### config.mk
export PLATFORM = asap7
export DESIGN_NAME = guess_btn_cond
export DESIGN_NICKNAME = d
export VERILOG_FILES = /design/src/rtl/guess_pkg.sv /design/src/rtl/sync_2ff.sv /design/src/rtl/guess_btn_cond.sv
export SDC_FILE = /design/constraint.sdc
export NUM_CORES = 1
export LEC_CHECK = 0
export BUFFER_PORTS_ARGS = -buffer_cell BUFx2_ASAP7_75t_R
export CORE_MARGIN = 1
export CORE_UTILIZATION = 60
export CORNER = BC
export DETAILED_ROUTE_END_ITERATION = 16
export PLACE_DENSITY = 0.84
export SETUP_SLACK_MARGIN = 2.0
export SYNTH_ARGS = -nofsm -noshare
export SYNTH_HDL_FRONTEND = slang
export SYNTH_HIERARCHICAL = 1
export SYNTH_MINIMUM_KEEP_SIZE = 0
export SYNTH_SLANG_ARGS = --single-unit
### constraint.sdc
# times in ps, capacitances in fF
create_clock -name clk -period 393 [get_ports clk]
set_input_delay 58.95 -clock clk [delete_from_list [all_inputs] [get_ports clk]]
set_output_delay 58.95 -clock clk [all_outputs]
set_load 5 [all_outputs]
### src/rtl/guess_pkg.sv
// Shared definitions for the guessing-game button path.
// Holds the button-bus width, the conditioner state encoding and a one-hot
// helper. guess_FSM uses the same package, so BTN_W stays consistent on both sides.
package guess_pkg;

  localparam int BTN_W = 4;

  typedef enum logic [1:0] {
    IDLE      = 2'd0,
    DEB_PRESS = 2'd1,
    HELD      = 2'd2,
    DEB_REL   = 2'd3
  } btn_state_t;

  // True when exactly one bit is set.
  function automatic logic is_onehot(input logic [BTN_W-1:0] v);
    return (v != '0) && ((v & (v - BTN_W'(1))) == '0);
  endfunction

endpackage

### src/rtl/sync_2ff.sv
// Two-flop synchroniser for asynchronous level inputs.
// Ports:
//   clk  - destination clock
//   rst  - synchronous active-high reset, clears both stages
//   d    - asynchronous input bus (W bits)
//   q    - synchronised output, d delayed by two clk edges
module sync_2ff #(
  parameter int W = 1
) (
  input  logic         clk,
  input  logic         rst,
  input  logic [W-1:0] d,
  output logic [W-1:0] q
);

  logic [W-1:0] s1;

  always_ff @(posedge clk) begin
    if (rst) begin
      s1 <= '0;
      q  <= '0;
    end else begin
      s1 <= d;
      q  <= s1;
    end
  end

endmodule

### src/rtl/guess_btn_cond.sv
// Push-button conditioner for the guessing game.
// Synchronises four raw buttons, debounces press and release, accepts only
// single-button presses and requires a full release before the next press.
// Ports:
//   clk      - system clock
//   rst      - synchronous active-high reset
//   btn_raw  - raw asynchronous buttons, active-high
//   B        - debounced level of the accepted button (one-hot or zero)
//   press    - one-cycle pulse equal to B on the first cycle of a press
//   multi    - one-cycle pulse when a debounced press had several buttons down
//
// state     | meaning
// ----------+-----------------------------------------------------------
// IDLE      | all buttons released, waiting for any button
// DEB_PRESS | candidate pattern seen, counting stable cycles
// HELD      | press resolved (accepted or rejected), waiting for release
// DEB_REL   | all buttons up, counting stable released cycles
module guess_btn_cond
  import guess_pkg::*;
#(
  parameter int DB_CYCLES = 1_000_000,
  parameter int CW        = $clog2(DB_CYCLES)
) (
  input  logic             clk,
  input  logic             rst,
  input  logic [BTN_W-1:0] btn_raw,
  output logic [BTN_W-1:0] B,
  output logic [BTN_W-1:0] press,
  output logic             multi
);

  localparam logic [CW-1:0] CNT_MAX = CW'(DB_CYCLES - 1);

  logic [BTN_W-1:0] s2;
  btn_state_t       state, state_n;
  logic [BTN_W-1:0] cand, cand_n;
  logic [CW-1:0]    cnt, cnt_n;
  logic             valid, valid_n;
  logic [BTN_W-1:0] press_n, b_n;
  logic             multi_n;

  sync_2ff #(.W(BTN_W)) u_sync (
    .clk (clk),
    .rst (rst),
    .d   (btn_raw),
    .q   (s2)
  );

  always_comb begin
    state_n = state;
    cand_n  = cand;
    cnt_n   = cnt;
    valid_n = valid;
    press_n = '0;
    multi_n = 1'b0;
    case (state)
      IDLE: begin
        if (s2 != '0) begin
          cand_n  = s2;
          cnt_n   = '0;
          state_n = DEB_PRESS;
        end
      end
      DEB_PRESS: begin
        if (s2 != cand) begin
          cnt_n   = '0;
          state_n = IDLE;
        end else if (cnt == CNT_MAX) begin
          cnt_n   = '0;
          state_n = HELD;
          if (is_onehot(cand)) begin
            valid_n = 1'b1;
            press_n = cand;
          end else begin
            valid_n = 1'b0;
            multi_n = 1'b1;
          end
        end else begin
          cnt_n = cnt + CW'(1);
        end
      end
      HELD: begin
        // Extra or changed buttons while held are deliberately ignored.
        if (s2 == '0) begin
          cnt_n   = '0;
          state_n = DEB_REL;
        end
      end
      DEB_REL: begin
        if (s2 != '0) begin
          cnt_n   = '0;
          state_n = HELD;
        end else if (cnt == CNT_MAX) begin
          cnt_n   = '0;
          valid_n = 1'b0;
          state_n = IDLE;
        end else begin
          cnt_n = cnt + CW'(1);
        end
      end
      default: begin
        cnt_n   = '0;
        valid_n = 1'b0;
        state_n = IDLE;
      end
    endcase
    // B is registered from next-state values so it rises with press.
    b_n = valid_n ? cand_n : '0;
  end

  always_ff @(posedge clk) begin
    if (rst) begin
      state <= IDLE;
      cand  <= '0;
      cnt   <= '0;
      valid <= 1'b0;
      B     <= '0;
      press <= '0;
      multi <= 1'b0;
    end else begin
      state <= state_n;
      cand  <= cand_n;
      cnt   <= cnt_n;
      valid <= valid_n;
      B     <= b_n;
      press <= press_n;
      multi <= multi_n;
    end
  end

endmodule
==> metrics.txt, run 1 <==
Final GP Congestion=0.507; R2R Setup Slk=135 ps; switch share=0.233; Stages on worst setup path=6; register area share after synthesis=0.456; crit path from=cand[0]; DRC violation total after the first TritonRoute iteration=64; ys flop type=DFFHQNx1; top cells by area, synth=DFFHQNx1, NOR2x1, XNOR2x2; post-CTS sizing=0; HP Class=input port to register; dpl cell area=30.0 sq um; latest clock arrival within the worst-skew pair=40 ps; Final period util=0.657; routed len/inst=1.31 um; CP Capture Point=cnt[17]; PD cells=10300 mW/mm^2; Syn Nets=211; Slew @ Worst Pin=102 ps; most frequent cells after synthesis=DFFHQNx1, INVx1, NOR2x1; critical path class=register to register; Clock Sinks=44; chip height=8.85 um; synthesis-to-layout area growth=10.1%; P_sw=0.0745 mW; vias in the first global route=1550; Max transition margin=0.680; final hold viol count=0; Final TNS setup=0 ps; Post-Layout Cell Count=271; RSZ-0062 raised after global routing=false; Antenna diodes=0; Post-CTS Setup Bufs=0; R2R Path Start=cand[0]; CTS Buf Count=5; Syn. warnings=33; fin nets=226; post-placement cell count=263; ys async rst share=0; vias post-DR=1615; Post-Layout Inst Area=31.0 sq um; GRT overflow=0; arrival time worst endpoint=290 ps; layout cell share with drive strength beyond 1=0.299; Fmax=3.87 GHz; die width=8.85 um; final hold slack=27.0 ps; Initial Utilization=0.613; CTS tree=built; Residual DRC=0; Synth top area share=0.456; port buffer count=14; top-count cell post-synth=DFFHQNx1; slowest cell on the critical path=DFFHQNx1; Reg power frac=0.551; Die Area=78.3 sq um; Post-CTS Hold Buffers=0; Buf/Inv on CP=0; worst endpoint required time=425 ps; syn_area_per_cell=0.137 sq um; Max-Cap Viols=0; total power=0.320 mW; clk root buf=BUFx2; Worst-path clk slew=28 ps; Mapped Cells=205; Synth area leader=DFFHQNx1; Clk pwr share=0.348; crit path max fanout=20; Syn Std Cell Area=28.2 sq um; first-pass GRT wire length=630 um; DR pass1 iterations=2; Clock Tree Buf Depth=2; FF-to-FF path depth=6; Logic pwr share=0.101; largest net degree at the start of global routing=21; Pleak=18.8 nW; Core Area=45.9 sq um; end of the worst register-to-register path=cnt[17]; total track usage=0.0619; fin crit period=258 ps; IO Count=15; drt via density=5.96; drt total wl=356 um; Crit path largest cell delay=55 ps; Distinct cells, synth=31; VDD IR max=1770 uV; Worst setup SP type=register; dpl ws=135 ps; Final Util=0.675; DP HPWL=258 um; # setup viols final=0; internal power=0.245 mW; outcome=completed; number of cell rows=25; cell family with most CP delay=simple AND/OR/NAND/NOR gates; Top cell by count, worst path=OA21x2; Final Worst Setup Slack=135 ps; post-route clock skew=3.50 ps; H-tree depth=2; Crit. End Element=register; Final Slew Violations=0; DRT antenna net count=0; register bit total from synthesis=44; critical-path cell list=XNOR2x2, OR5x1, OA21x2, OA21x2, NOR2x1, AND3x2
layer usage:
| metal | global-route usage | vias up | wire length (um) |
|---|---|---|---|
| M1 | - | 698 | - |
| M2 | 0.142 | 858 | 156 |
| M3 | 0.111 | 48 | 165 |
| M4 | 0.0288 | 11 | 25 |
| M5 | 0.0206 | 0 | 8 |
| M6 | 0 | 0 | 0 |
| M7 | 0 | - | 0 |
worst reg2reg max path, stage by stage (launching register included):
cell and delay (ps):
DFFHQNx1 55, XNOR2x2 30, OR5x1 41, OA21x2 23, OA21x2 18, NOR2x1 44
AND3x2 39
flip-flops by register name, summed over array words and instances (netlist names):
name / cells
valid: 1
cnt: 20
u_sync/s1: 4
multi: 1
cand: 4
B: 4
press: 4
state: 2
u_sync/q: 4
power by group through the flow:
| stage | registers [mW] | clock network [mW] | logic [mW] |
|---|---|---|---|
| detailed placement | 0.183 | 0 | 0.0323 |
| finish | 0.176 | 0.111 | 0.0323 |
| floorplan | 0.181 | 0 | 0.0317 |
| global route | 0.177 | 0.117 | 0.0335 |
| global placement | 0.183 | 0 | 0.0319 |
| CTS | 0.176 | 0.113 | 0.0323 |
how the worst min path moves through the flow:
stage,depth (start not counted),start,endpoint
2_1_floorplan,1,u_sync/s1[0],u_sync/q[0]
3_3_place_gp,1,u_sync/s1[0],u_sync/q[0]
3_5_place_dp,1,u_sync/s1[3],u_sync/q[3]
4_1_cts,2,btn_raw[0],u_sync/s1[0]
5_1_grt,2,btn_raw[3],u_sync/s1[3]
6_report,2,btn_raw[0],u_sync/s1[0]
final cells by class:
class / count / area, sq um
Sequential cell: 44 / 12.8
Fill cell: 237 / 14.9
Inverter: 27 / 1.22
Timing Repair Buffer: 14 / 1.02
Clock buffer: 8 / 0.948
Tap cell: 50 / 1.46
Multi-Input combinational cell: 128 / 13.5
logic make-up after synthesis:
group | Yosys count | synth area share
AOI/OAI and AO/OA | 22 | 0.0808
xor gates and xnor gates | 13 | 0.0746
buffers and inverters | 33 | 0.0642
DFF | 44 | 0.456
and+or+nand+nor | 93 | 0.325
placed cells by master, fill, tap and decap left out:
cell type and instances:
NOR3x1 6, INVx1 26, AND5x1 1, NAND2x1 13, XNOR2x2 9, OR3x2 1
AND3x1 11, OA21x2 7, AO21x1 6, XOR2x2 3, DFFHQNx1 44, OR3x1 10
INVx4 1, BUFx2 19, OR5x1 3, OR4x2 1, OA211x2 2, NOR2x1 18
OR4x1 4, AO21x2 1, XNOR2x1 1, AND3x2 2, BUFx12 2, AND2x2 9
OAI21x1 5, OR2x2 4, AOI21x1 1, AND4x1 6, BUFx4f 1, AND2x4 4
Note: power is estimated with default switching activity, not from simulation.
==> run 2, diff against run 1 <==
--- a/config.mk
+++ b/config.mk
@@ -7,10 +7,10 @@
 export LEC_CHECK = 0
 export BUFFER_PORTS_ARGS = -buffer_cell BUFx2_ASAP7_75t_R
 export CORE_MARGIN = 1
-export CORE_UTILIZATION = 60
+export CORE_UTILIZATION = 54
 export CORNER = BC
 export DETAILED_ROUTE_END_ITERATION = 16
-export PLACE_DENSITY = 0.84
+export PLACE_DENSITY = 0.8
 export SETUP_SLACK_MARGIN = 2.0
 export SYNTH_ARGS = -nofsm -noshare
 export SYNTH_HDL_FRONTEND = slang
==> constraint.sdc (replaced) <==
# times in ps, capacitances in fF
create_clock -name clk -period 230 [get_ports clk]
set_input_delay 34.5 -clock clk [delete_from_list [all_inputs] [get_ports clk]]
set_output_delay 34.5 -clock clk [all_outputs]
set_load 5 [all_outputs]
==> run 2 against run 1 <==
Die area increased by 8.5%. Flip-flop and latch count unchanged. Critical endpoint is now cnt[11]. Via count increased by 3.5%. Routed wire length increased by 1.4%. Sequential share of layout area decreased by 1.2 points. First-iteration DRC count decreased by 56%. Worst setup slack got worse by 120 ps.
==> metrics.txt, run 2 (synthesis gave the netlist of run 1 again) <==
Fmax=4.55 GHz (+18%); synthesis-to-layout area growth=13.5%; CTS Buf Count=5 (unchanged); outcome=completed; CTS tree=built; P_sw=0.129 mW (+74%); PD cells=16400 mW/mm^2 (+59%); post-route clock skew=3.46 ps (-0.0447 ps); Worst setup SP type=register; DP HPWL=265 um (+2.9%); latest clock arrival within the worst-skew pair=40 ps (about the same); DRC violation total after the first TritonRoute iteration=28 (-56%); critical-path cell list=INVx1, OR4x2, XNOR2x1, AO21x2, OR3x1, XOR2x2, AND2x2; GRT overflow=0 (unchanged); vias in the first global route=1497 (-3.4%); Final GP Congestion=0.508 (+0.12%); switch share=0.247 (+0.0143); RSZ-0062 raised after global routing=false; Final TNS setup=0 ps (unchanged); first-pass GRT wire length=605 um (-4.0%); Layout fillers=258 (+8.9%); number of cell rows=26 (+4.0%); drt total wl=361 um (+1.4%); largest net degree at the start of global routing=21 (unchanged); drt via density=5.86 (-1.6%); Reg power frac=0.569 (+0.018); total track usage=0.0548 (-0.00710); Slew @ Worst Pin=84.3 ps (-18.0 ps); Antenna diodes=0 (unchanged); Crit path largest cell delay=39 ps (-16 ps); DRT antenna net count=0 (unchanged); H-tree depth=2 (unchanged); routed len/inst=1.27 um (-3.6%); IO Count=15 (unchanged); Crit. End Element=register; die width=9.22 um (+4.2%); chip height=9.22 um (+4.2%); Max transition margin=0.736 (+0.0562); Post-CTS Setup Bufs=0 (unchanged); fin crit period=220 ps (-38.5 ps); Clock Tree Buf Depth=2 (unchanged); Max-Cap Viols=0 (unchanged); worst endpoint required time=262 ps (-163 ps); crit path max fanout=6 (-70%); final hold slack=2.91 ps (-24.0 ps); DR pass1 iterations=2 (unchanged); HP Class=input port to register; Initial Utilization=0.558 (-0.0546); fin nets=238 (+5.3%); Final Slew Violations=0 (unchanged); Final period util=0.955 (+0.298); arrival time worst endpoint=252 ps (-38 ps); Worst-path clk slew=28 ps (about the same); # setup viols final=0 (unchanged); critical path class=register to register; clk root buf=BUFx2; slowest cell on the critical path=DFFHQNx1; Core Area=50.4 sq um (+9.8%); vias post-DR=1671 (+3.5%); commonest cells after routing, fill and taps aside=DFFHQNx1, INVx1, BUFx2; Residual DRC=0 (unchanged); final hold viol count=0 (unchanged); post-CTS sizing=0 (unchanged); internal power=0.394 mW (+60%); Clock Sinks=44 (unchanged); VDD IR max=4180 uV (+140%); layout cell share with drive strength beyond 1=0.330 (+0.0318); max FFs per register=20 (unchanged); Die Area=85.0 sq um (+8.5%); Pleak=20.0 nW (+6.1%); Logic pwr share=0.128 (+0.027); port buffer count=14 (unchanged); Most flops, register=cnt; Clk pwr share=0.304 (-0.044); commonest non-fill, non-tap cell in the layout=DFFHQNx1
run 2: cell count changes in the layout (fill, tap and decap cells not counted), sizes merged:
cell | previous run | this run
AO21 | 7 | 8
BUF | 22 | 32
INV | 27 | 28
run 2: timing repair:
item,in CTS,in global routing
endpoints found under the hold margin,0,1
setup endpoints to repair,0,1
hold buffers,0,1
run 2: critical path: cells and delay by family, from the launching register on:
family	cells	cell delay, ps
xor+xnor	2	50
flops	1	39
compound gates	1	27
simple gates	3	81
buf+inv	1	12
run 2: final timing paths:
kind                startpoint            to  slack (ps)  cells after the start
setup / recovery   u_sync/q[1]       cnt[11]          10                      7
hold / removal      btn_raw[3]  u_sync/s1[3]           3                      2
setup reg to reg   u_sync/q[1]       cnt[11]          10                      7
hold reg to reg   u_sync/s1[0]   u_sync/q[0]          34                      1
run 2: stage by stage:
| step | cells | cell area, sq um | utilization | power [mW] | setup WS [ps] |
|---|---|---|---|---|---|
| 2_1_floorplan | 205 | 28.2 | - | 0.364 | 10.9 |
| 3_3_place_gp | 275 | 31.0 | 0.616 | 0.374 | 9.92 |
| 3_5_place_dp | 275 | 31.0 | 0.616 | 0.375 | 7.66 |
| 4_1_cts | 283 | 31.8 | 0.630 | 0.525 | 7.54 |
| 5_1_grt | 285 | 31.9 | 0.634 | 0.536 | 3.54 |
| 6_report | 285 | 31.9 | 0.634 | 0.523 | 10.4 |
run 2: routing by layer:
layer  GRT usage  vias up  wire length, um
M1             -      724                -
M2         0.130      881              166
M3        0.0970       58              160
M4        0.0252        8               27
M5        0.0164        0                6
M6             0        0                0
M7             0        -                0
run 2: power groups by stage:
stage               clock, mW  combinational (mW)  sequential (mW)
global placement            0              0.0657            0.309
global route            0.168              0.0694            0.298
finish                  0.159              0.0667            0.297
floorplan                   0              0.0542            0.310
detailed placement          0              0.0659            0.309
CTS                     0.161              0.0660            0.297
run 2: final cells by class:
| class | instances | area [sq um] | share of cell area |
|---|---|---|---|
| clock buffer | 7 | 0.671 | 0.0210 |
| sequential | 44 | 12.8 | 0.402 |
| clock inverter | 1 | 0.0729 | 0.00228 |
| tap | 52 | 1.52 | 0.0475 |
| multi-input combinational | 129 | 13.6 | 0.426 |
| timing repair buffer | 25 | 2.03 | 0.0634 |
| inverter | 27 | 1.22 | 0.0383 |
==> run 3, diff against run 2 <==
--- a/config.mk
+++ b/config.mk
@@ -7,10 +7,10 @@
 export LEC_CHECK = 0
 export BUFFER_PORTS_ARGS = -buffer_cell BUFx2_ASAP7_75t_R
 export CORE_MARGIN = 1
-export CORE_UTILIZATION = 54
+export CORE_UTILIZATION = 59
 export CORNER = BC
 export DETAILED_ROUTE_END_ITERATION = 16
-export PLACE_DENSITY = 0.8
+export PLACE_DENSITY = 0.83
 export SETUP_SLACK_MARGIN = 2.0
 export SYNTH_ARGS = -nofsm -noshare
 export SYNTH_HDL_FRONTEND = slang
==> constraint.sdc (replaced) <==
# times in ps, capacitances in fF
create_clock -name clk -period 239 [get_ports clk]
set_input_delay 35.85 -clock clk [delete_from_list [all_inputs] [get_ports clk]]
set_output_delay 35.85 -clock clk [all_outputs]
set_load 5 [all_outputs]
==> run 3 against run 2 <==
Register-to-register slack about the same. Combinational power shrank 14%. Final cell count decreased by 2.5%. Critical path depth rose by 1. Hold slack improved by 0.59 ps. Critical endpoint is now cnt[17]. Largest power group unchanged.
==> metrics.txt, run 3 (synthesis gave the netlist of run 1 again) <==
outcome=completed; arrival time worst endpoint=261 ps (+10 ps); crit path max fanout=20 (+14); clk root buf=BUFx2; final hold viol count=0 (unchanged); R2R Path Start=u_sync/q[1]; total track usage=0.0638 (+0.00905); layout cell share with drive strength beyond 1=0.320 (-0.0103); Max-Cap Viols=0 (unchanged); Seq. cell area=12.8 sq um (unchanged); RSZ-0062 raised after global routing=false; GRT overflow=0 (unchanged); commonest cells after routing, fill and taps aside=DFFHQNx1, INVx1, BUFx2; drt via density=5.77 (-1.5%); HP Class=input port to register; Initial Utilization=0.608 (+0.0498); Die Area=79.3 sq um (-6.7%); CTS tree=built; Most flops, register=cnt; vias post-DR=1605 (-3.9%); Final Slew Violations=0 (unchanged); chip height=8.91 um (-3.4%); Layout fillers=239 (-7.4%); Final period util=0.962 (+0.00691); Post-CTS Setup Bufs=0 (unchanged); number of cell rows=25 (-3.8%); end of the worst register-to-register path=cnt[17]; Worst-path clk slew=29 ps (about the same); Top cell by count, worst path=OA21x2; fin nets=233 (-2.1%); Slew @ Worst Pin=81.1 ps (-3.24 ps); slowest cell on the critical path=OR5x1; worst endpoint required time=270 ps (+8 ps); Max transition margin=0.747 (+0.0101); # setup viols final=0 (unchanged); port buffer count=14 (unchanged); DR pass1 iterations=2 (unchanged); H-tree depth=2 (unchanged); fin crit period=230 ps (+10.2 ps); Clock Sinks=44 (unchanged); DP HPWL=266 um (+0.19%); R2R Setup Slk=9 ps (about the same); VDD IR max=4690 uV (+12%); routed len/inst=1.28 um (+1.4%); CTS Buf Count=5 (unchanged); Crit. End Element=register; Final Util=0.683 (+0.0492); Clock Tree Buf Depth=2 (unchanged); critical path class=register to register; final hold slack=3.50 ps (+0.594 ps); Final GP Congestion=0.496 (-2.4%); DRC violation total after the first TritonRoute iteration=34 (+21%); Fmax=4.35 GHz (-4.5%); die width=8.91 um (-3.4%); PD cells=16800 mW/mm^2 (+2.4%); Crit path largest cell delay=40 ps (about the same); drt total wl=357 um (-1.1%); vias in the first global route=1558 (+4.1%); FF-to-FF path depth=8 (+1); Final TNS setup=0 ps (unchanged); Residual DRC=0 (unchanged); Pleak=19.7 nW (-1.1%); crit path from=u_sync/q[1]; Antenna diodes=0 (unchanged); synthesis-to-layout area growth=12.3%; DRT antenna net count=0 (unchanged); first-pass GRT wire length=644 um (+6.4%); IO Count=15 (unchanged); post-route clock skew=4.22 ps (+0.761 ps); critical-path cell list=INVx1, XNOR2x2, OR5x1, OA21x2, OA21x2, NOR2x1, BUFx3, AND3x2; largest net degree at the start of global routing=21 (unchanged); area of the multi-input gates=13.5 sq um (-0.64%); Post-CTS Hold Buffers=0 (unchanged); Core Area=46.3 sq um (-8.2%); commonest non-fill, non-tap cell in the layout=DFFHQNx1; latest clock arrival within the worst-skew pair=40 ps (about the same); max FFs per register=20 (unchanged); post-CTS sizing=0 (unchanged); Worst setup SP type=register; CP Capture Point=cnt[17]
[run 3: cell type report]
type                            instances  share of cell area
Tap cell                               50              0.0461
Timing Repair Buffer                   21              0.0517
Clock buffer                            8              0.0300
Sequential cell                        44               0.406
Inverter                               27              0.0387
Multi-Input combinational cell        128               0.428
[run 3: stage by stage]
step | power (mW) | area [sq um] | setup WS [ps] | instances
5_1_grt | 0.543 | 31.6 | 2.87 | 278
6_report | 0.530 | 31.6 | 9.12 | 278
3_5_place_dp | 0.357 | 30.5 | 8.21 | 268
4_1_cts | 0.532 | 31.4 | 8.19 | 276
3_3_place_gp | 0.356 | 30.5 | 10.5 | 268
2_1_floorplan | 0.350 | 28.2 | 19.9 | 205
[run 3: layer usage]
layer | global-route usage | wire (um)
M2 | 0.144 | 162
M3 | 0.119 | 163
M4 | 0.0247 | 21
M5 | 0.0247 | 10
M6 | 0 | 0
M7 | 0 | 0
[run 3: how the worst min path moves through the flow]
stage            startpoint           end  slack, ps  depth (start not counted)
2_1_floorplan           rst   u_sync/q[0]         31                          1
4_1_cts          btn_raw[0]  u_sync/s1[0]          3                          2
3_5_place_dp   u_sync/s1[2]   u_sync/q[2]         34                          1
5_1_grt          btn_raw[3]  u_sync/s1[3]        0.8                          2
6_report         btn_raw[1]  u_sync/s1[1]          4                          2
3_3_place_gp   u_sync/s1[2]   u_sync/q[2]         33                          1
[run 3: worst max-delay path, delay by kind of cell (launching register included)]
kind            cells  cell delay (ps)
xor+xnor            1               26
flops               1               38
simple gates        3               72
buf+inv             2               40
compound gates      2               41
[run 3: where the power goes]
group          total (mW)  switching (mW)  internal (mW)
Combinational      0.0576          0.0292         0.0283
Sequential          0.288         0.00571          0.283
Clock               0.184          0.0888         0.0950
Total               0.530           0.124          0.406
